### config.mk
export PLATFORM = asap7
export DESIGN_NAME = if_id_stage
export DESIGN_NICKNAME = d
export VERILOG_FILES = /design/src/rtl/if_id_stage_pkg.sv /design/src/rtl/ifid_bubble_counter.sv /design/src/rtl/if_id_stage.sv
export SDC_FILE = /design/constraint.sdc
export NUM_CORES = 1
export LEC_CHECK = 0
export ABC_AREA = 1
export BUFFER_PORTS_ARGS = -buffer_cell BUFx2_ASAP7_75t_R
export CORE_UTILIZATION = 30
export CORNER = WC
export DETAILED_ROUTE_END_ITERATION = 8
export GPL_TIMING_DRIVEN = 0
export HOLD_SLACK_MARGIN = 15.0
export SYNTH_ARGS = -nofsm -noshare
export SYNTH_HDL_FRONTEND = slang
export SYNTH_SLANG_ARGS = --single-unit
### constraint.sdc
# times in ps, capacitances in fF
create_clock -name clk -period 750 [get_ports clk]
set_input_delay 150 -clock clk [delete_from_list [all_inputs] [get_ports clk]]
set_output_delay 150 -clock clk [all_outputs]
set_load 5 [all_outputs]
### src/rtl/if_id_stage_pkg.sv
// Shared definitions for the IF/ID pipeline stage.
//   OP_TWO_BYTE : opcode of instructions that carry an immediate byte
//   state_t     : capture FSM encoding (S_EMPTY / S_HOLD / S_IMM)
//   DEF_DW/AW   : default instruction and program-counter widths
//   BUB_CNT_W   : width of the bubble performance counter
package if_id_stage_pkg;

  localparam logic [3:0] OP_TWO_BYTE = 4'd12;

  localparam int DEF_DW    = 8;
  localparam int DEF_AW    = 8;
  localparam int BUB_CNT_W = 16;

  typedef enum logic [1:0] {
    S_EMPTY = 2'd0,
    S_HOLD  = 2'd1,
    S_IMM   = 2'd2
  } state_t;

endpackage

### src/rtl/ifid_bubble_counter.sv
// Saturating bubble performance counter for the IF/ID stage.
//   clk    : rising-edge clock
//   reset  : asynchronous, active-low reset (clears the count)
//   enable : count one bubble this edge
//   clear  : synchronous clear, wins over enable
//   cnt    : current count, sticks at all-ones
module ifid_bubble_counter
  import if_id_stage_pkg::*;
(
  input  logic                 clk,
  input  logic                 reset,
  input  logic                 enable,
  input  logic                 clear,
  output logic [BUB_CNT_W-1:0] cnt
);

  logic [BUB_CNT_W-1:0] cnt_r;

  // Count register: clear first, then saturating increment.
  always_ff @(posedge clk or negedge reset) begin
    if (!reset) begin
      cnt_r <= {BUB_CNT_W{1'b0}};
    end else if (clear) begin
      cnt_r <= {BUB_CNT_W{1'b0}};
    end else if (enable && (cnt_r != {BUB_CNT_W{1'b1}})) begin
      cnt_r <= cnt_r + {{(BUB_CNT_W-1){1'b0}}, 1'b1};
    end else begin
      cnt_r <= cnt_r;
    end
  end

  assign cnt = cnt_r;

endmodule

### src/rtl/if_id_stage.sv
// IF/ID pipeline register with two-byte instruction assembly.
// Captures one-byte instructions directly; for opcode OP_TWO_BYTE the first
// byte is held (imm_pending) until the immediate byte arrives. Stall freezes
// everything, flush/intr empty the stage and win over stall and fetch.
// Every output is driven straight from a flop (opcode/brx are fields of one).
//   clk, reset              : clock, async active-low reset
//   instr_in, pc_in         : fetched byte and its address
//   fetch_valid, stall      : fetch handshake / freeze
//   flush, intr             : redirect / interrupt entry (both empty the stage)
//   instr_out, imm_out      : first byte and immediate byte
//   pc_out, pc_next_out     : first-byte address, address after the instruction
//   id_valid, imm_pending   : complete instruction held / waiting for immediate
//   opcode_out, brx_out     : fields of instr_out
//   bubble_cnt              : bubble counter; only counts when the build
//                             defines IFID_BUBBLE_CNT_EN, otherwise constant 0
module if_id_stage
  import if_id_stage_pkg::*;
#(
  parameter int DW = DEF_DW,
  parameter int AW = DEF_AW
) (
  input  logic          clk,
  input  logic          reset,
  input  logic [DW-1:0] instr_in,
  input  logic [AW-1:0] pc_in,
  input  logic          fetch_valid,
  input  logic          stall,
  input  logic          flush,
  input  logic          intr,
  output logic [DW-1:0] instr_out,
  output logic [DW-1:0] imm_out,
  output logic [AW-1:0] pc_out,
  output logic [AW-1:0] pc_next_out,
  output logic          id_valid,
  output logic          imm_pending,
  output logic [3:0]    opcode_out,
  output logic [1:0]    brx_out,
  output logic [15:0]   bubble_cnt
);

  state_t        state_r, state_s;
  logic [DW-1:0] instr_r, instr_s;
  logic [DW-1:0] imm_r, imm_s;
  logic [AW-1:0] pc_r, pc_s;
  logic [AW-1:0] pcn_r, pcn_s;
  logic          valid_r, valid_s;
  logic          pend_r, pend_s;
  logic [3:0]    in_op_s;
  logic [AW-1:0] pc_inc_s;

  assign in_op_s  = instr_in[DW-1 -: 4];
  // Natural AW-bit wrap gives pc+1 modulo 2^AW.
  assign pc_inc_s = pc_in + {{(AW-1){1'b0}}, 1'b1};

  // Next-state and next-register values; everything holds unless changed.
  always_comb begin
    state_s = state_r;
    instr_s = instr_r;
    imm_s   = imm_r;
    pc_s    = pc_r;
    pcn_s   = pcn_r;
    valid_s = valid_r;
    pend_s  = pend_r;
    if (flush || intr) begin
      // Redirect: discard held bytes and whatever is offered this cycle.
      state_s = S_EMPTY;
      instr_s = {DW{1'b0}};
      valid_s = 1'b0;
      pend_s  = 1'b0;
    end else if (stall) begin
      state_s = state_r;
    end else if (fetch_valid) begin
      case (state_r)
        S_EMPTY, S_HOLD: begin
          instr_s = instr_in;
          pc_s    = pc_in;
          if (in_op_s == OP_TWO_BYTE) begin
            valid_s = 1'b0;
            pend_s  = 1'b1;
            state_s = S_IMM;
          end else begin
            pcn_s   = pc_inc_s;
            valid_s = 1'b1;
            state_s = S_HOLD;
          end
        end
        S_IMM: begin
          // Immediate byte completes the instruction; first byte untouched.
          imm_s   = instr_in;
          pcn_s   = pc_inc_s;
          valid_s = 1'b1;
          pend_s  = 1'b0;
          state_s = S_HOLD;
        end
        default: begin
          valid_s = 1'b0;
          pend_s  = 1'b0;
          state_s = S_EMPTY;
        end
      endcase
    end else begin
      // Nothing offered: bubble. A half-assembled instruction keeps waiting.
      valid_s = 1'b0;
      case (state_r)
        S_HOLD:  state_s = S_EMPTY;
        S_IMM:   state_s = S_IMM;
        S_EMPTY: state_s = S_EMPTY;
        default: state_s = S_EMPTY;
      endcase
    end
  end

  // Stage registers.
  always_ff @(posedge clk or negedge reset) begin
    if (!reset) begin
      state_r <= S_EMPTY;
      instr_r <= {DW{1'b0}};
      imm_r   <= {DW{1'b0}};
      pc_r    <= {AW{1'b0}};
      pcn_r   <= {AW{1'b0}};
      valid_r <= 1'b0;
      pend_r  <= 1'b0;
    end else begin
      state_r <= state_s;
      instr_r <= instr_s;
      imm_r   <= imm_s;
      pc_r    <= pc_s;
      pcn_r   <= pcn_s;
      valid_r <= valid_s;
      pend_r  <= pend_s;
    end
  end

  assign instr_out   = instr_r;
  assign imm_out     = imm_r;
  assign pc_out      = pc_r;
  assign pc_next_out = pcn_r;
  assign id_valid    = valid_r;
  assign imm_pending = pend_r;
  assign opcode_out  = instr_r[DW-1 -: 4];
  assign brx_out     = instr_r[DW-5 -: 2];

`ifdef IFID_BUBBLE_CNT_EN
  logic bub_en_s;
  // A bubble is an edge that leaves decode empty while the pipe is moving.
  assign bub_en_s = ~valid_s & ~stall;

  ifid_bubble_counter u_bubble_counter (
    .clk    (clk),
    .reset  (reset),
    .enable (bub_en_s),
    .clear  (1'b0),
    .cnt    (bubble_cnt)
  );
`else
  assign bubble_cnt = 16'd0;
`endif

endmodule
==> metrics.md, run 1 <==
| Metric | Value |
|---|---|
| Crit Reg-Reg Endpoint | `pc_next_out[6]` |
| Hold_buf cts | `0` |
| Setup tns final | `0 ps` |
| Post-CTS setup buffers | `0` |
| ANT nets after route | `0` |
| Reg2reg setup slack | `376 ps` |
| Placer Congestion | `0.510` |
| CORE AREA | `91.9 sq um` |
| Largest net degree at the start of global routing | `36` |
| CTS sink count | `35` |
| Dpl ws | `304 ps` |
| Ys flop type | `DFFASRHQNx1` |
| Data arrival time of the worst path | `285 ps` |
| Critical Path RT | `600 ps` |
| Max frequency | `2300 MHz` |
| Fin nets | `353` |
| Vias in the first global route | `1,966` |
| Hold wc startpoint | `instr_out[7]` |
| Hold Vio Cnt, Final | `0` |
| Iter 0 DRT Violations | `36` |
| Kind of critical path | `reg -> out` |
| PortBufs | `61` |
| Overall overflow remaining after global route | `0` |
| Avg WL per Cell | `1.34 um` |
| I/O Pins | `78` |
| Die height | `11.8 um` |
| Setup slack after layout | `315 ps` |
| Clk buf depth | `2` |
| Crit. End Element | `output port` |
| Post-Layout Cell Count | `401` |
| Die Area | `138 sq um` |
| Seq cells post-synth | `35` |
| Min-Delay Endpoint | `instr_out[7]` |
| Max Cap Violations | `0` |
| Clk root buf | `BUFx2` |
| Overall Power | `0.115 mW` |
| Diode count | `0` |
| CP Launch Type | `register` |
| Worst reg2reg startpoint | `state_r[1]` |
| CTS-repair resized insts | `0` |
| Yosys top cell area share | `0.464` |
| Unique masters post-synth | `29` |
| Mapped Avg Cell Area | `0.134 sq um` |
| DRC errors left | `0` |
| GRT Total Usage | `0.0491` |
| Slew Limit Fails | `0` |
| Async SR Flop Fraction | `1.00` |
| DR vias | `1,942` |
| Count leader, synth | `INVx1` |
| Synthesized area | `28.6 sq um` |
| DRT Pass-1 Iters | `2` |
| Final setup fails | `0` |
| Synth warn | `1` |
| Setup Skew | `4.93 ps` |
| Status | `finished clean` |
| Fin crit share | `0.580` |
| RSZ-0062 raised after global routing | `false` |
| LEAKAGE | `396 nW` |
| Syn Inst Count | `214` |
| H-tree depth | `2` |
| Worst Tran Pin Value | `239 ps` |
| Final WL | `539 um` |
| Clock transition at the registers of the reported paths | `47 ps` |
| Hold path cells | `1` |
| Rel. slew slack | `0.254` |
| Share of cells above drive strength 1 | `0.356` |
| Dpl hpwl | `441 um` |
| Area Overhead vs Synth | `32.8%` |
| Worst-skew pair later-pin latency | `74 ps` |
| Starting Density | `0.311` |
| VDD IR-drop max | `0.000643 V` |
| Drt via density | `4.84` |
| Total CTS buffers | `5` |
| Synth area leaders | `DFFASRHQNx1 (46%), INVx1 (7.6%), BUFx2 (5.9%)` |
| Crit Path Max Fanout | `2` |
| CTS tree | `built` |
| Hold Path Class | `reg -> reg` |
| Power Density | `3030 nW/um^2` |
| Commonest cells in the netlist | `INVx1 (50), DFFASRHQNx1 (35), BUFx2 (23)` |
| Register area share after synthesis | `0.464` |
| Area leader, netlist | `DFFASRHQNx1` |
| Site Rows | `35` |
| DIE WIDTH | `11.8 um` |
| Placed instance count | `394` |
| Crit path time final | `435 ps` |
| First-pass GRT wire length | `865 um` |
| R2R cell count | `7` |
-- critical path, cell delays in order (launching register included) --
cell	delay, ps
DFFASRHQNx1	109
INVx1	29
BUFx2	32
BUFx2	39
-- registers in the layout (all words and copies together), names as in the netlist --
signal / flops
state_r: 2
imm_out: 8
pc_next_out: 8
instr_out: 8
pc_out: 8
imm_pending: 1
-- stage by stage --
stage	hold WS [ps]	area, sq um	util
2_1_floorplan	79.5	30.7	-
3_3_place_gp	82.2	37.2	0.405
3_5_place_dp	83.0	37.2	0.405
4_1_cts	82.1	38.0	0.413
5_1_grt	85.3	38.0	0.413
6_report	81.0	38.0	0.413
-- per-layer routing --
layer	up-vias	wire length (um)	part of all wire	GRT usage
M7	-	0	0	0
M6	0	0	0	0
M5	0	50	0.093	0.0284
M4	51	50	0.093	0.0216
M3	106	239	0.44	0.0927
M2	988	198	0.37	0.100
M1	797	-	-	-
-- worst max-delay path by stage --
stage / from / to / depth (start not counted)
global placement: stall / pc_next_out[6] / 9
finish: instr_out[5] / opcode_out[1] / 3
detailed placement: stall / pc_next_out[6] / 9
CTS: instr_out[5] / opcode_out[1] / 3
global route: instr_out[5] / opcode_out[1] / 3
floorplan: stall / pc_next_out[6] / 8
-- cells in the final DEF (no fill, tap or decap), types with 9 or more instances in the layout --
| cell type | count |
|---|---|
| TIELOx1 | 16 |
| DFFASRHQNx1 | 35 |
| OAI22x1 | 9 |
| TIEHIx1 | 35 |
| OAI21x1 | 12 |
| NAND2x1 | 14 |
| INVx1 | 50 |
| BUFx2 | 89 |
| AO21x1 | 18 |
| NOR2x1 | 15 |
-- report_power, final --
group          internal, mW  switching (mW)  total, mW
registers            0.0412         0.00282     0.0441
clock network        0.0132          0.0134     0.0266
logic                0.0157          0.0283     0.0444
-- layout make-up --
cell class                      count  area (sq um)
Buffer                             28          2.32
Sequential cell                    35          13.3
Tie cell                           51          2.23
Tap cell                           70          2.04
Fill cell                         501          53.9
Multi-Input combinational cell     94          10.3
Clock buffer                        7         0.744
Timing Repair Buffer               61          4.45
Inverter                           55          2.64
-- cell families (layout without fill, tap and decap cells) --
logic type,Yosys count,in the layout,share of synthesized area
XOR/XNOR,5,5,0.0280
AO/OA/AOI/OAI,41,41,0.161
flip-flops,35,35,0.464
AND/OR/NAND/NOR,48,48,0.170
buffers and inverters,83,151,0.173
other,2,51,0.00306
Power figures use the tool's default switching activity.
==> run 2, diff against run 1 <==
Clock period 750 ps to 350 ps, I/O delays scaled along.
==> metrics.md, run 2 (synthesized netlist as in run 1, its figures left out) <==
| Metric | Value |
|---|---|
| Total CTS buffers | `5` |
| Dpl hpwl | `441 um` |
| Max Cap Violations | `0` |
| ANT nets after route | `0` |
| Reg2reg setup slack | `18 ps` |
| Critical Path Slowest Stage Cell | `DFFASRHQNx1` |
| Rel. slew slack | `0.258` |
| Overall overflow remaining after global route | `0` |
| Placed instance count | `394` |
| Min-Delay Endpoint | `instr_out[6]` |
| Iter 0 DRT Violations | `21` |
| CP Launch Type | `register` |
| Share of cells above drive strength 1 | `0.384` |
| Die Area | `138 sq um` |
| Dpl ws | `-24.1 ps` |
| LEAKAGE | `428 nW` |
| CTS tree | `built` |
| Fin util | `0.428` |
| Overall Power | `0.248 mW` |
| Hold path cells | `3` |
| VDD IR-drop max | `0.00138 V` |
| Comb pwr share | `0.390` |
| Diode count | `0` |
| Clock transition at the registers of the reported paths | `48 ps` |
| Worst-skew pair later-pin latency | `74 ps` |
| Crit. End Element | `output port` |
| Worst reg2reg startpoint | `state_r[1]` |
| Fin nets | `368` |
| CP peak stage delay | `128 ps` |
| Crit Path Max Fanout | `2` |
| Most common cell after layout, fill and taps aside | `BUFx2` |
| Clk buf depth | `2` |
| Switching Share | `0.387` |
| Area Overhead vs Synth | `37.6%` |
| Crit path time final | `338 ps` |
| Area of placed instances | `37.2 sq um` |
| Slew Limit Fails | `0` |
| H-tree depth | `2` |
| Worst-path cell chain | `INVx8 -> BUFx2` |
| Post-Layout Cell Count | `416` |
| Drt via density | `4.78` |
| R2R cell count | `5` |
| Clk root buf | `BUFx2` |
| Power Density | `6310 nW/um^2` |
| DRC errors left | `0` |
| Max frequency | `2960 MHz` |
| Data arrival time of the worst path | `268 ps` |
| Design Area, Final | `39.4 sq um` |
| Commonest cells after routing, fill and taps aside | `BUFx2 (94), INVx1 (50), DFFASRHQNx1 (35), TIEHIx1 (35), AO21x1 (18)` |
| First-pass GRT wire length | `881 um` |
| PortBufs | `61` |
| Status | `finished clean` |
| Crit Reg-Reg Endpoint | `instr_out[1]` |
| CORE AREA | `91.9 sq um` |
| Seq pwr share | `0.380` |
| Setup Skew | `4.95 ps` |
| Clock network power share | `0.230` |
| Switching power of the nets | `0.0960 mW` |
| Hold wc startpoint | `instr_in[6]` |
| Critical Path RT | `280 ps` |
| Fill cells | `501` |
| Hold Path Class | `in -> reg` |
| Avg WL per Cell | `1.31 um` |
| Hold Vio Cnt, Final | `0` |
| Reg area | `13.3 sq um` |
| GRT Total Usage | `0.0499` |
| DR vias | `1,989` |
| Final setup fails | `0` |
| Hold WS | `21.8 ps` |
| Die height | `11.8 um` |
| Final WL | `547 um` |
| Site Rows | `35` |
| DIE WIDTH | `11.8 um` |
| Vias in the first global route | `2,013` |
| Worst Tran Pin Value | `237 ps` |
| Placer Congestion | `0.510` |
| Largest net degree at the start of global routing | `36` |
| Setup slack after layout | `12.5 ps` |
| Kind of critical path | `reg -> out` |
| I/O Pins | `78` |
| Area occupied by multi-input gates | `10.3 sq um` |
| P_int | `0.152 mW` |
| RSZ-0062 raised after global routing | `false` |
| Setup tns final | `0 ps` |
| Fin crit share | `0.964` |
| CTS sink count | `35` |
| DRT Pass-1 Iters | `2` |
| Starting Density | `0.311` |
run 2: worst max-delay path by stage:
stage / from / endpoint / slack, ps
floorplan: state_r[1] / pc_next_out[6] / 5
global placement: state_r[1] / pc_next_out[6] / -19
detailed placement: state_r[1] / pc_next_out[6] / -24
CTS: instr_out[5] / opcode_out[1] / 2
global route: instr_out[4] / opcode_out[0] / 1
finish: pc_next_out[6] / pc_next_out[6] / 12
run 2: power by group through the flow:
stage	sequential, mW	clock (mW)	combinational [mW]
5_1_grt	0.0951	0.0612	0.102
3_3_place_gp	0.0966	0	0.0952
6_report	0.0943	0.0571	0.0968
2_1_floorplan	0.0962	0	0.0701
4_1_cts	0.0944	0.0584	0.0971
3_5_place_dp	0.0968	0	0.0954
run 2: final cells by class:
class / instances / share of cell area
multi-input cells: 94 / 0.261
repair buffers: 77 / 0.150
tie cells: 51 / 0.0567
flip-flops and latches: 35 / 0.337
well taps: 70 / 0.0519
inverters: 55 / 0.0671
clock buffers: 7 / 0.0189
plain buffers: 27 / 0.0574
run 2: critical path, delay by kind of cell (launching register included):
family	cells	cell delay (ps)
buf+inv	2	64
flops	1	128
run 2: metal layers:
layer	global-route usage	part of all wire	routed length, um	up-vias
M1	-	-	-	827
M2	0.103	0.37	201	1010
M3	0.0941	0.46	249	101
M4	0.0208	0.088	48	51
M5	0.0287	0.088	48	0
M6	0	0	0	0
M7	0	0	0	-
run 2: repair_timing:
| action | in CTS | in global routing |
|---|---|---|
| hold buffers | 5 | 3 |
| endpoints found under the hold margin | 5 | 4 |
| endpoints found under the setup margin | 15 | 6 |
| gates resized for setup | 1 | 9 |
| pin swaps | 2 | 0 |
| setup buffers | 8 | 0 |
==> run 3, diff against run 2 <==
Settings changed: CTS_BUF_LIST set to BUFx8_ASAP7_75t_R.
==> metrics.md, run 3 (synthesized netlist as in run 1, its figures left out) <==
| Metric | Value |
|---|---|
| Status | `finished clean` |
| DIE WIDTH | `11.8 um` |
| VDD IR-drop max | `0.00167 V` |
| PortBufs | `61` |
| Setup tns final | `0 ps` |
| Reg area | `13.3 sq um` |
| RSZ-0062 raised after global routing | `false` |
| Fin nets | `356` |
| Area occupied by multi-input gates | `10.3 sq um` |
| CP peak stage delay | `101 ps` |
| M4 wire len | `52 um` |
| Starting Density | `0.311` |
| Avg WL per Cell | `1.34 um` |
| CORE AREA | `91.9 sq um` |
| Kind of critical path | `reg -> out` |
| Area Overhead vs Synth | `35.2%` |
| Clock transition at the registers of the reported paths | `22 ps` |
| Max frequency | `2980 MHz` |
| Overall Power | `0.266 mW` |
| CP most frequent cell | `BUFx2` |
| Crit. End Element | `output port` |
| Total CTS buffers | `5` |
| Overall overflow remaining after global route | `0` |
| WL M3 | `239 um` |
| GRT Total Usage | `0.0500` |
| H-tree depth | `2` |
| Crit path time final | `335 ps` |
| Slew Limit Fails | `0` |
| DR vias | `1,951` |
| Fin crit share | `0.958` |
| Dpl hpwl | `441 um` |
| I/O Pins | `78` |
| Site Rows | `35` |
| Critical Path Slowest Stage Cell | `DFFASRHQNx1` |
| Post-CTS setup buffers | `3` |
| Final setup fails | `0` |
| Fill cells | `497` |
| Diode count | `0` |
| Design Area, Final | `38.7 sq um` |
| Share of cells above drive strength 1 | `0.362` |
| CTS-repair resized insts | `0` |
| Top Metal Used | `M5` |
| Commonest cells after routing, fill and taps aside | `BUFx2 (84), INVx1 (50), DFFASRHQNx1 (35), TIEHIx1 (35), AO21x1 (18)` |
| Wire length on M2 | `197 um` |
| Largest net degree at the start of global routing | `36` |
| Worst-path cell chain | `INVx1 -> BUFx2 -> BUFx2` |
| Iter 0 DRT Violations | `37` |
| Placer Congestion | `0.510` |
| Die height | `11.8 um` |
| Crit Path Max Fanout | `2` |
| LEAKAGE | `413 nW` |
| Vias in the first global route | `1,980` |
| Placed instance count | `394` |
| Area of placed instances | `37.2 sq um` |
| Hold Path Class | `in -> reg` |
| Max Cap Violations | `0` |
| Power Density | `6890 nW/um^2` |
| CTS sink count | `35` |
| First-pass GRT wire length | `878 um` |
| DRC errors left | `0` |
| CTS tree | `built` |
| Post-Layout Cell Count | `404` |
| Clk buf depth | `2` |
| ANT nets after route | `0` |
| Worst Tran Pin Value | `240 ps` |
| Final WL | `542 um` |
| Hold Vio Cnt, Final | `0` |
| Setup Skew | `2.45 ps` |
| Reg2reg setup slack | `25 ps` |
| Clk root buf | `BUFx8` |
| Worst-skew pair later-pin latency | `66 ps` |
| Hold_buf cts | `0` |
| Die Area | `138 sq um` |
| DRT Pass-1 Iters | `3` |
| Data arrival time of the worst path | `265 ps` |
| Drt via density | `4.83` |
| Most common cell after layout, fill and taps aside | `BUFx2` |
| Setup slack after layout | `14.8 ps` |
| Critical Path RT | `280 ps` |
| Rel. slew slack | `0.250` |
| Dpl ws | `-24.1 ps` |
| CP Launch Type | `register` |
run 3: cell types whose count changed in the layout (fill, tap and decap cells not counted), sizes merged:
| cell | before | now |
|---|---|---|
| INV | 55 | 56 |
| BUF | 111 | 98 |
run 3: stage by stage:
stage                     hold WS (ps)  utilization
after floorplan                   41.8            -
final                             29.6        0.421
after global routing              31.8        0.421
after CTS                         29.2        0.421
after global placement            82.2        0.405
after detailed placement          83.0        0.405
run 3: area by class of cell:
class,count,area share
plain buffers,28,0.0600
clock buffers,6,0.0272
clock inverters,1,0.00151
inverters,55,0.0683
multi-input cells,94,0.266
flip-flops and latches,35,0.343
well taps,70,0.0528
tie cells,51,0.0577
repair buffers,64,0.123
run 3: critical path: cells and delay by family (launching register included):
| family | cells | cell delay (ps) |
|---|---|---|
| buffers and inverters | 3 | 98 |
| DFF | 1 | 101 |
run 3: worst paths after layout:
| kind | start | endpoint | cells after the start |
|---|---|---|---|
| worst max-delay path | instr_out[5] | opcode_out[1] | 3 |
| worst min-delay path | pc_in[0] | pc_next_out[0] | 2 |
| worst max register to register | state_r[1] | instr_out[1] | 5 |
| worst min register to register | instr_out[7] | instr_out[7] | 1 |
| max in group asynchronous | reset | imm_out[1] | 1 |
| min in group asynchronous | reset | pc_next_out[0] | 1 |
run 3: report_power, final:
part / internal, mW / switching (mW)
combinational: 0.0339 / 0.0609
clock: 0.0460 / 0.0300
sequential: 0.0890 / 0.00605
run 3: layer usage:
metal  GRT usage  vias up
M1             -      803
M2         0.101      988
M3        0.0936      108
M4        0.0225       52
M5        0.0303        0
M6             0        0
M7             0        -
